[src/rtl/trap_ctrl_if.sv]
// Core-side bundle for the trap sequencer: retirement/request inputs and
// trap-select/return outputs, with master (core) and slave (sequencer) views.
interface trap_ctrl_if #(
    parameter int A     = 16,
    parameter int DEPTH = 4
);
    localparam int DW = $clog2(DEPTH) + 1;

    logic          instr_done;
    logic [A-1:0]  pc;
    logic          irq;
    logic          swi;
    logic          fault;
    logic          rti;
    logic          sel_valid;
    logic [2:0]    trapSel;
    logic          pc_load;
    logic [A-1:0]  restore_pc;
    logic          in_trap;
    logic          ie;
    logic          irq_ack;
    logic [DW-1:0] depth;

    modport master (
        output instr_done, pc, irq, swi, fault, rti,
        input  sel_valid, trapSel, pc_load, restore_pc, in_trap, ie, irq_ack, depth
    );

    modport slave (
        input  instr_done, pc, irq, swi, fault, rti,
        output sel_valid, trapSel, pc_load, restore_pc, in_trap, ie, irq_ack, depth
    );
endinterface

[src/rtl/trap_ctrl.sv]
// Trap sequencer: prioritises trap sources at instruction boundaries, keeps a
// LIFO of return PCs and restarts at 0x0000 when a trap would overflow it.
module trap_ctrl #(
    parameter int A     = 16,
    parameter int DEPTH = 4
) (
    input  logic       clk,
    input  logic       rst_n,
    trap_ctrl_if.slave bus
);
    localparam int IW = $clog2(DEPTH);
    localparam int DW = IW + 1;

    typedef enum logic [1:0] {RUN, ENTER, RETURN} state_t;

    state_t        state_reg, state_next;
    logic [DW-1:0] depth_reg, depth_next;
    logic          ie_reg, ie_next;
    logic          sel_valid_reg, sel_valid_next;
    logic [2:0]    trap_sel_reg, trap_sel_next;
    logic          pc_load_reg, pc_load_next;
    logic [A-1:0]  restore_pc_reg, restore_pc_next;
    logic          irq_ack_reg, irq_ack_next;
    logic          in_trap_reg;

    logic          push_en;
    logic          do_enter;
    logic          enter_irq;
    logic [2:0]    enter_code;
    logic [A-1:0]  ret_addr;
    logic [IW-1:0] push_idx;
    logic [IW-1:0] top_idx;

    logic [A-1:0]  stack_mem [DEPTH];

    assign ret_addr = bus.pc + A'(2);
    assign push_idx = depth_reg[IW-1:0];
    assign top_idx  = IW'(depth_reg - DW'(1));

    always_comb begin
        state_next      = RUN;
        depth_next      = depth_reg;
        ie_next         = ie_reg;
        sel_valid_next  = 1'b0;
        trap_sel_next   = 3'b000;
        pc_load_next    = 1'b0;
        restore_pc_next = restore_pc_reg;
        irq_ack_next    = 1'b0;
        push_en         = 1'b0;
        do_enter        = 1'b0;
        enter_irq       = 1'b0;
        enter_code      = 3'b000;

        // Retirement during ENTER/RETURN is ignored; those states fall back to RUN.
        if (state_reg == RUN && bus.instr_done) begin
            sel_valid_next = 1'b1;
            if (bus.fault || (bus.rti && depth_reg == '0)) begin
                do_enter   = 1'b1;
                enter_code = 3'b011;
            end else if (bus.swi) begin
                do_enter   = 1'b1;
                enter_code = 3'b010;
            end else if (bus.rti) begin
                restore_pc_next = stack_mem[top_idx];
                pc_load_next    = 1'b1;
                depth_next      = depth_reg - DW'(1);
                if (depth_reg == DW'(1))
                    ie_next = 1'b1;
                state_next = RETURN;
            end else if (bus.irq && ie_reg) begin
                do_enter   = 1'b1;
                enter_irq  = 1'b1;
                enter_code = 3'b001;
            end else begin
                trap_sel_next = 3'b111;
            end

            if (do_enter) begin
                state_next = ENTER;
                if (depth_reg == DW'(DEPTH)) begin
                    // Trap with a full stack: double-fault restart discards all context.
                    trap_sel_next = 3'b100;
                    depth_next    = '0;
                    ie_next       = 1'b1;
                end else begin
                    push_en       = 1'b1;
                    depth_next    = depth_reg + DW'(1);
                    ie_next       = 1'b0;
                    trap_sel_next = enter_code;
                    irq_ack_next  = enter_irq;
                end
            end
        end
    end

    always_ff @(posedge clk) begin
        if (rst_n && push_en)
            stack_mem[push_idx] <= ret_addr;
    end

    always_ff @(posedge clk) begin
        if (!rst_n) begin
            state_reg      <= RUN;
            depth_reg      <= '0;
            ie_reg         <= 1'b1;
            sel_valid_reg  <= 1'b0;
            trap_sel_reg   <= 3'b000;
            pc_load_reg    <= 1'b0;
            restore_pc_reg <= '0;
            irq_ack_reg    <= 1'b0;
            in_trap_reg    <= 1'b0;
        end else begin
            state_reg      <= state_next;
            depth_reg      <= depth_next;
            ie_reg         <= ie_next;
            sel_valid_reg  <= sel_valid_next;
            trap_sel_reg   <= trap_sel_next;
            pc_load_reg    <= pc_load_next;
            restore_pc_reg <= restore_pc_next;
            irq_ack_reg    <= irq_ack_next;
            in_trap_reg    <= (depth_next != '0);
        end
    end

    assign bus.sel_valid  = sel_valid_reg;
    assign bus.trapSel    = trap_sel_reg;
    assign bus.pc_load    = pc_load_reg;
    assign bus.restore_pc = restore_pc_reg;
    assign bus.in_trap    = in_trap_reg;
    assign bus.ie         = ie_reg;
    assign bus.irq_ack    = irq_ack_reg;
    assign bus.depth      = depth_reg;
endmodule

[src/flat_wrapper.sv]
// flat-port wrapper written by rule: the top's interface ports become plain ports
module trap_ctrl_flat 
#(
    parameter int A     = 16,
    parameter int DEPTH = 4
)
  (clk, rst_n, bus_instr_done, bus_pc, bus_irq, bus_swi, bus_fault, bus_rti, bus_sel_valid, bus_trapSel, bus_pc_load, bus_restore_pc, bus_in_trap, bus_ie, bus_irq_ack, bus_depth);
  trap_ctrl_if #(.A(A), .DEPTH(DEPTH)) bus_i ();
  input  logic clk;
  input  logic rst_n;
  input wire logic [$bits(bus_i.instr_done)-1:0] bus_instr_done;
  input wire logic [$bits(bus_i.pc)-1:0] bus_pc;
  input wire logic [$bits(bus_i.irq)-1:0] bus_irq;
  input wire logic [$bits(bus_i.swi)-1:0] bus_swi;
  input wire logic [$bits(bus_i.fault)-1:0] bus_fault;
  input wire logic [$bits(bus_i.rti)-1:0] bus_rti;
  output wire logic [$bits(bus_i.sel_valid)-1:0] bus_sel_valid;
  output wire logic [$bits(bus_i.trapSel)-1:0] bus_trapSel;
  output wire logic [$bits(bus_i.pc_load)-1:0] bus_pc_load;
  output wire logic [$bits(bus_i.restore_pc)-1:0] bus_restore_pc;
  output wire logic [$bits(bus_i.in_trap)-1:0] bus_in_trap;
  output wire logic [$bits(bus_i.ie)-1:0] bus_ie;
  output wire logic [$bits(bus_i.irq_ack)-1:0] bus_irq_ack;
  output wire logic [$bits(bus_i.depth)-1:0] bus_depth;
  assign bus_i.instr_done = bus_instr_done;
  assign bus_i.pc = bus_pc;
  assign bus_i.irq = bus_irq;
  assign bus_i.swi = bus_swi;
  assign bus_i.fault = bus_fault;
  assign bus_i.rti = bus_rti;
  assign bus_sel_valid = bus_i.sel_valid;
  assign bus_trapSel = bus_i.trapSel;
  assign bus_pc_load = bus_i.pc_load;
  assign bus_restore_pc = bus_i.restore_pc;
  assign bus_in_trap = bus_i.in_trap;
  assign bus_ie = bus_i.ie;
  assign bus_irq_ack = bus_i.irq_ack;
  assign bus_depth = bus_i.depth;
  trap_ctrl #(.A(A), .DEPTH(DEPTH)) u_core (.clk(clk), .rst_n(rst_n), .bus(bus_i));
endmodule
[config.mk]
export PLATFORM = asap7
export DESIGN_NAME = trap_ctrl_flat
export DESIGN_NICKNAME = d
export VERILOG_FILES = /design/src/rtl/trap_ctrl_if.sv /design/src/rtl/trap_ctrl.sv /design/src/flat_wrapper.sv
export SDC_FILE = /design/constraint.sdc
export NUM_CORES = 1
export LEC_CHECK = 0
export ABC_AREA = 0
export BUFFER_PORTS_ARGS = -buffer_cell BUFx2_ASAP7_75t_R
export CAP_MARGIN = 0
export CORE_ASPECT_RATIO = 0.5
export CORE_UTILIZATION = 45
export CORNER = TC
export DETAILED_ROUTE_END_ITERATION = 10
export PLACE_DENSITY = 0.65
export SYNTH_ARGS = -nofsm -noshare
export SYNTH_HDL_FRONTEND = slang
export SYNTH_SLANG_ARGS = --single-unit
[constraint.sdc]
# times in ps, capacitances in fF
create_clock -name clk -period 310 [get_ports clk]
set_input_delay 0 -clock clk [delete_from_list [all_inputs] [get_ports clk]]
set_output_delay 0 -clock clk [all_outputs]
set_load 10 [all_outputs]
After elaboration in Yosys (flattened, before gate mapping)
Memories as Yosys holds them, arrays and structs flattened. A register that Yosys moved wholly into a read port is not among the register bits.
Cells that the tools add are included.
{"block": "word_totals", "romBits": 0, "in_bits": 23, "out_inout_bits": 27, "latch_bits": 0, "register_bits": 13, "mem_count": 1, "word_cells": 77, "ram_bits": 64}
{"name": "u_core.stack_mem", "depth": 4, "width": 16, "rd": 1, "rd_ports_with_merged_regs": 1, "wr": 1, "line": "trap_ctrl.sv:34", "rtl": "logic [A-1:0] stack_mem [DEPTH];"}
{"block": "op_classes", "order_cmp": 0, "div": 0, "mux": 38, "n_eq_ne": 4, "shift": 0, "n_bitwise": 5, "addsub": 3, "n_mul": 0, "n_reduce_logical": 17}
{"cell": "two-way mux 3 bit", "n": 15}
{"cell": "two-way mux 1 bit", "n": 22}
{"cell": "adder 16 x 2 -> 16 bit, second input constant", "n": 1}
{"cell": "OR reduction 6 bit", "n": 1}
{"cell": "NOT 1 bit", "n": 5}
{"cell": "AND reduction 5 bit", "n": 1}
{"cell": "OR reduction 5 bit", "n": 1}
{"cell": "logical AND 1 bit", "n": 4}
{"cell": "AND reduction 4 bit", "n": 1}
{"cell": "nonzero test 2 bit", "n": 2}
{"cell": "OR reduction 4 bit", "n": 1}
{"cell": "adder 3 x 1 -> 3 bit, second input constant", "n": 1}
{"cell": "== test 3 x 1 -> 1 bit, second input constant", "n": 1}
{"cell": "== test 3 bit, second input constant", "n": 1}
{"cell": "zero test 3 bit", "n": 1}
{"cell": "nonzero test 3 bit", "n": 1}
{"cell": "subtractor 3 x 1 -> 3 bit, second input constant", "n": 1}
{"cell": "zero test 2 bit", "n": 1}
{"cell": "two-way mux 2 bit", "n": 1}
{"cell": "!= test 2 x 1 -> 1 bit, second input constant", "n": 1}
{"cell": "!= test 2 bit, second input constant", "n": 1}
{"cell": "AND reduction 2 bit", "n": 1}
{"cell": "zero test 1 bit", "n": 1}
{"cell": "logical OR 1 bit", "n": 1}

Logic depth before layout (Yosys ltp)
{"block": "depth", "ltp_word": 11, "depth_mapped": 8, "ltp_nobuf": 5}

Least setup slack after synthesis
No wires, ideal clock.
{"block": "synth_timing", "path_type": "reg-to-reg", "startpoint": "register u_core.depth_reg[1], in the netlist u_core.bus.depth[1]", "endpoint": "memory u_core.stack_mem[3][1]", "path_stages_with_launch": 9, "t_arrival_ps": 246.8, "period_less_slack_ps": 264.3, "slack_ps": 45.7, "path_cell_list": "DFFHQNx1 > BUFx6f > AND3x2 > AOI21x1 > BUFx6f > AO211x2 > BUFx6f > NAND2x1 > OA21x2"}
{"block": "synth_via", "elab_chain_len": 10}
{"item": "start: declaration", "line": "trap_ctrl.sv:17", "rtl": "logic [DW-1:0] depth_reg, depth_next;"}
{"item": "start signal: assignment", "line": "trap_ctrl.sv:114", "rtl": "depth_reg <= depth_next;"}
{"item": "zero test 3 bit", "line": "trap_ctrl.sv:57", "rtl": "if (bus.fault || (bus.rti && depth_reg == '0)) begin"}
{"item": "logical AND 1 bit", "line": "trap_ctrl.sv:57"}
{"item": "logical OR 1 bit", "line": "trap_ctrl.sv:57"}
{"item": "two-way mux 1 bit", "line": "trap_ctrl.sv:57"}
{"item": "two-way mux 1 bit", "line": "trap_ctrl.sv:55", "rtl": "if (state_reg == RUN && bus.instr_done) begin"}
{"item": "two-way mux 1 bit", "line": "trap_ctrl.sv:78", "rtl": "if (do_enter) begin"}
{"item": "two-way mux 1 bit", "line": "trap_ctrl.sv:55"}
{"item": "logical AND 1 bit", "line": "trap_ctrl.sv:97", "rtl": "if (rst_n && push_en)"}
{"item": "two-way mux 1 bit", "line": "trap_ctrl.sv:97"}
{"item": "two-way mux 1 bit (implied by the code)", "line": "trap_ctrl.sv:98", "rtl": "stack_mem[push_idx] <= ret_addr;"}
{"item": "end: declaration", "line": "trap_ctrl.sv:34"}
Several ways; a longest one is shown, not always the timed one. The select of a mux whose other input is x is not followed.

Worst setup path in the final report
{"block": "layout_timing", "startpoint": "register u_core.state_reg[0]", "endpoint": "memory u_core.stack_mem[1][0]"}
{"block": "layout_via", "elab_chain_len": 6}
{"item": "start: declaration", "line": "trap_ctrl.sv:16", "rtl": "state_t state_reg, state_next;"}
{"item": "start signal: assignment", "line": "trap_ctrl.sv:113", "rtl": "state_reg <= state_next;"}
{"item": "zero test 2 bit", "line": "trap_ctrl.sv:55"}
{"item": "logical AND 1 bit", "line": "trap_ctrl.sv:55"}
{"item": "two-way mux 1 bit", "line": "trap_ctrl.sv:55"}
{"item": "logical AND 1 bit", "line": "trap_ctrl.sv:97"}
{"item": "two-way mux 1 bit", "line": "trap_ctrl.sv:97"}
{"item": "two-way mux 1 bit (implied by the code)", "line": "trap_ctrl.sv:98"}
No other way between the ends.

==> report_table.html <==
<table>
<tr><th>Metric</th><th>Value</th></tr>
<tr><th colspan="2">STA</th></tr>
<tr><td>Worst setup margin</td><td>20.28 ps</td></tr>
<tr><td>Final period util</td><td>93.46%</td></tr>
<tr><td>Unrepaired setup endpoints after global routing</td><td>false</td></tr>
<tr><td>Tmin final</td><td>289.7 ps</td></tr>
<tr><td>Final number of max-transition violations</td><td>0</td></tr>
<tr><td>Fmax</td><td>3452 MHz</td></tr>
<tr><td>Worst max-slew margin expressed relative to the limit</td><td>57.27%</td></tr>
<tr><td>Fin. Hold Viols</td><td>0</td></tr>
<tr><td>Transition at the pin with the smallest max-transition slack</td><td>136.7 ps</td></tr>
<tr><td>Total setup violations reported at the end of the flow</td><td>0</td></tr>
<tr><td>Setup TNS Final</td><td>0 ps</td></tr>
<tr><td>Layout Skew</td><td>4.169 ps</td></tr>
<tr><td>Hold Slack</td><td>3.457 ps</td></tr>
<tr><th colspan="2">Logic synthesis</th></tr>
<tr><td>Xor and xnor area share after synthesis</td><td>3.616%</td></tr>
<tr><td>Number of library cell types mapped by synthesis</td><td>30</td></tr>
<tr><td>Mapped Avg Cell Area</td><td>0.1320 um2</td></tr>
<tr><td>Register area share after synthesis</td><td>40.76%</td></tr>
<tr><td>Fraction of the mapped netlist area in simple logic gates</td><td>21.65%</td></tr>
<tr><td>Mapped cell area</td><td>66.53 um2</td></tr>
<tr><td>Adder-Cell Fraction of Synth Area</td><td>0%</td></tr>
<tr><td>Combinational family with the most area after synthesis</td><td>compound AO/OA/AOI/OAI gates</td></tr>
<tr><td>Syn Inst Count</td><td>504</td></tr>
<tr><td>Number of flip-flops and latches in the synthesized netlist</td><td>93</td></tr>
<tr><td>Post-Syn Nets</td><td>527</td></tr>
<tr><td>Number of warning messages in the yosys log</td><td>1</td></tr>
<tr><td>Compound-gate portion of the synthesized area</td><td>25.27%</td></tr>
<tr><th colspan="2">Min path</th></tr>
<tr><td>Beginning of the worst hold path</td><td>bus_pc[12]</td></tr>
<tr><td>Hold WC Path Type</td><td>in2reg</td></tr>
<tr><td>Hold path cells</td><td>4</td></tr>
<tr><td>End of the worst hold path</td><td>u_core.stack_mem[0][12]</td></tr>
<tr><th colspan="2">Die</th></tr>
<tr><td>Horizontal die dimension</td><td>19.20 um</td></tr>
<tr><td>Die extent in y</td><td>10.60 um</td></tr>
<tr><td>IO Count</td><td>50</td></tr>
<tr><td>Placeable core area</td><td>143.3 um2</td></tr>
<tr><td>Starting Density</td><td>46.43%</td></tr>
<tr><td>Die area</td><td>203.4 um2</td></tr>
<tr><td>Total number of placement rows</td><td>31</td></tr>
<tr><th colspan="2">Power and ir drop</th></tr>
<tr><td>Fraction of power consumed by sequential logic</td><td>52.5%</td></tr>
<tr><td>Peak ir drop on the vdd network</td><td>3.163 mV</td></tr>
<tr><td>Internal power contribution</td><td>0.7448 mW</td></tr>
<tr><td>Switching part of the total power</td><td>28.68%</td></tr>
<tr><td>Power density cells</td><td>14100 nW/um2</td></tr>
<tr><td>Cell leakage power</td><td>68.74 nW</td></tr>
<tr><td>Part of the total power dissipated in the clock network</td><td>18.4%</td></tr>
<tr><td>Comb pwr share</td><td>29.1%</td></tr>
<tr><td>Design Power</td><td>1.044 mW</td></tr>
<tr><td>NetSw</td><td>0.2995 mW</td></tr>
<tr><th colspan="2">Placement</th></tr>
<tr><td>Detailed placer's ending HPWL</td><td>826.6 um</td></tr>
<tr><td>Placement-stage worst setup slack</td><td>27.29 ps</td></tr>
<tr><td>Final weighted congestion in routability-driven placement</td><td>0.5421</td></tr>
<tr><td>Placed Cells</td><td>596</td></tr>
<tr><td>Total of buffers placed on input and output ports</td><td>49</td></tr>
<tr><th colspan="2">CTS</th></tr>
<tr><td>Total number of H-tree levels</td><td>3</td></tr>
<tr><td>Clk slew on worst S/H paths</td><td>26 ps</td></tr>
<tr><td>Worst-Skew Late Latency</td><td>65 ps</td></tr>
<tr><td>Sink Count</td><td>93</td></tr>
<tr><td>TritonCTS clock tree</td><td>done</td></tr>
<tr><td>Clock tree root driver cell</td><td>BUFx4_ASAP7_75t_R</td></tr>
<tr><td>Number of buffers added by the clock tree synthesis step</td><td>9</td></tr>
<tr><td>Maximum buffer depth of the clock tree</td><td>2</td></tr>
<tr><th colspan="2">Route</th></tr>
<tr><td>Aggregate routed wire length</td><td>1228 um</td></tr>
<tr><td>Initial drt markers</td><td>146</td></tr>
<tr><td>Number of remaining DRC errors</td><td>0</td></tr>
<tr><td>Detailed-route via count</td><td>4427</td></tr>
<tr><td>DR pass1 iterations</td><td>4</td></tr>
<tr><td>Remaining number of nets flagged by the antenna check after routing</td><td>0</td></tr>
<tr><td>Via-per-instance ratio</td><td>6.896</td></tr>
<tr><td>WL per Instance</td><td>1.913 um</td></tr>
<tr><th colspan="2">Cells and area</th></tr>
<tr><td>Flip-flop count of the largest register, all copies and words added</td><td>64</td></tr>
<tr><td>Share of final-layout standard cells stronger than drive strength 1</td><td>44.83%</td></tr>
<tr><td>Ant. Diodes</td><td>0</td></tr>
<tr><td>Number of standard cells in the final layout excluding fillers</td><td>642</td></tr>
<tr><td>Nets</td><td>600</td></tr>
<tr><td>Area growth from synthesis to final layout</td><td>11.31%</td></tr>
<tr><th colspan="2">GRT</th></tr>
<tr><td>Via count of the first global-routing pass</td><td>3963</td></tr>
<tr><td>Overflow left after global routing</td><td>0</td></tr>
<tr><td>Pin count of the biggest net entering global routing</td><td>56</td></tr>
<tr><td>GRT Total Usage</td><td>7.550%</td></tr>
<tr><td>First-pass GRT wire length</td><td>1959 um</td></tr>
<tr><th colspan="2">Worst setup path</th></tr>
<tr><td>Worst-case register-to-register setup slack</td><td>20 ps</td></tr>
<tr><td>Worst Reg-to-Reg Cells</td><td>7</td></tr>
<tr><td>Data arrival time of the worst path</td><td>343 ps</td></tr>
<tr><td>Critical path endpoint category</td><td>register</td></tr>
<tr><td>Reg-to-Reg Start</td><td>u_core.state_reg[0]</td></tr>
<tr><td>Maximum fanout along the worst path</td><td>9</td></tr>
<tr><td>Required time of the critical path</td><td>363 ps</td></tr>
<tr><td>Worst Setup Start Kind</td><td>register</td></tr>
<tr><td>Worst reg2reg path endpoint</td><td>u_core.stack_mem[1][0]</td></tr>
<tr><td>Category of the critical setup timing path</td><td>reg2reg</td></tr>
<tr><th colspan="2">Job</th></tr>
<tr><td>Max cap viols</td><td>0</td></tr>
<tr><th colspan="2">Run status</th></tr>
<tr><td>Outcome</td><td>complete, no violations</td></tr>
</table>
-- timing repair --
action,4_1_cts,5_1_grt
setup buffers,0,0
hold endpoints to repair,72,0
pin swaps,0,0
hold buffers,32,0
gates cloned,0,0
setup endpoints to repair,1,1
resized for setup,1,2
-- power groups by stage --
stage	Sequential, mW	Clock, mW	Combinational, mW
2_1_floorplan	0.559	0	0.267
3_3_place_gp	0.565	0	0.293
3_5_place_dp	0.565	0	0.295
4_1_cts	0.549	0.194	0.304
5_1_grt	0.553	0.204	0.318
6_report	0.549	0.192	0.304
-- cell usage after synthesis (all sizes together) --
master,number,area [um2]
NAND2,106,9.273
DFFHQN,93,27.12
OA21,66,6.736
INV,51,2.260
BUF,35,3.528
OA211,33,3.849
OAI21,21,2.449
AO21,19,1.662
OR2,19,1.662
AND3,11,0.9769
XOR2,11,1.764
AND4,8,0.8165
OR3,6,0.5395
AO211,5,1.166
AND5,4,0.4666
XNOR2,4,0.6415
AND2,3,0.2624
AO32,2,0.2333
NAND3,2,0.3208
AO221,1,0.1458
AO31,1,0.2333
AOI21,1,0.1166
NOR2,1,0.08748
OA31,1,0.2187
-- routing by layer --
metal / global-route usage, % / vias to the layer above / wire length (um)
M1: - / 1816 / -
M2: 20.18 / 2371 / 604
M3: 12.49 / 211 / 487
M4: 2.606 / 29 / 107
M5: 1.718 / 0 / 27
M6: 0 / 0 / 0
M7: 0 / - / 0
-- layout by cell type (no fill, tap or decap), types with 11 or more instances in the layout --
cell type             count
AO21x1_ASAP7_75t_R       19
BUFx2_ASAP7_75t_R        82
DFFHQNx1_ASAP7_75t_R     92
INVx1_ASAP7_75t_R        48
NAND2x1_ASAP7_75t_R     106
OA211x2_ASAP7_75t_R      33
OA21x2_ASAP7_75t_R       66
OAI21x1_ASAP7_75t_R      21
OR2x2_ASAP7_75t_R        19
XOR2x2_ASAP7_75t_R       11
-- worst max-delay path, cell delays in order (launching register included) --
cell and delay [ps]:
DFFHQNx1_ASAP7_75t_R 61, AND3x1_ASAP7_75t_R 47, NAND2x1_ASAP7_75t_R 36, AO211x2_ASAP7_75t_R 47, BUFx3_ASAP7_75t_R 33, NAND2x1_ASAP7_75t_R 12
OA21x2_ASAP7_75t_R 22, BUFx2_ASAP7_75t_R 17
-- cells by family after synthesis --
family | count (synthesis)
AOI/OAI and AO/OA | 150
xor gates and xnor gates | 15
buffers and inverters | 86
DFF | 93
and+or+nand+nor | 160
-- final cells by class --
cell class / instances / area (um2)
Inverter: 51 / 2.274
Tap cell: 62 / 1.808
Fill cell: 771 / 69.23
Multi-Input combinational cell: 325 / 33.62
Clock buffer: 13 / 1.385
Timing Repair Buffer: 97 / 7.757
Clock inverter: 1 / 0.07290
Sequential cell: 93 / 27.13
-- how the worst max path moves through the flow --
stage / startpoint / to / slack [ps] / depth (start not counted)
2_1_floorplan: u_core.bus.depth[1] / u_core.stack_mem[3][1] / 46 / 8
3_3_place_gp: u_core.bus.depth[1] / u_core.bus.ie / 30 / 6
3_5_place_dp: u_core.bus.depth[1] / u_core.bus.ie / 27 / 6
4_1_cts: u_core.bus.depth[1] / bus_depth[1] / 7 / 4
5_1_grt: u_core.state_reg[0] / u_core.stack_mem[1][0] / 12 / 7
6_report: u_core.state_reg[0] / u_core.stack_mem[1][0] / 20 / 7
-- metrics by stage --
step                      util (%)  area [um2]
after CTS                    51.65       74.01
after detailed placement     49.00       70.20
final                        51.68       74.05
after global placement       49.00       70.20
after floorplan                  -       66.53
after global routing         51.68       74.05
Note: power is estimated with default switching activity, not from simulation.
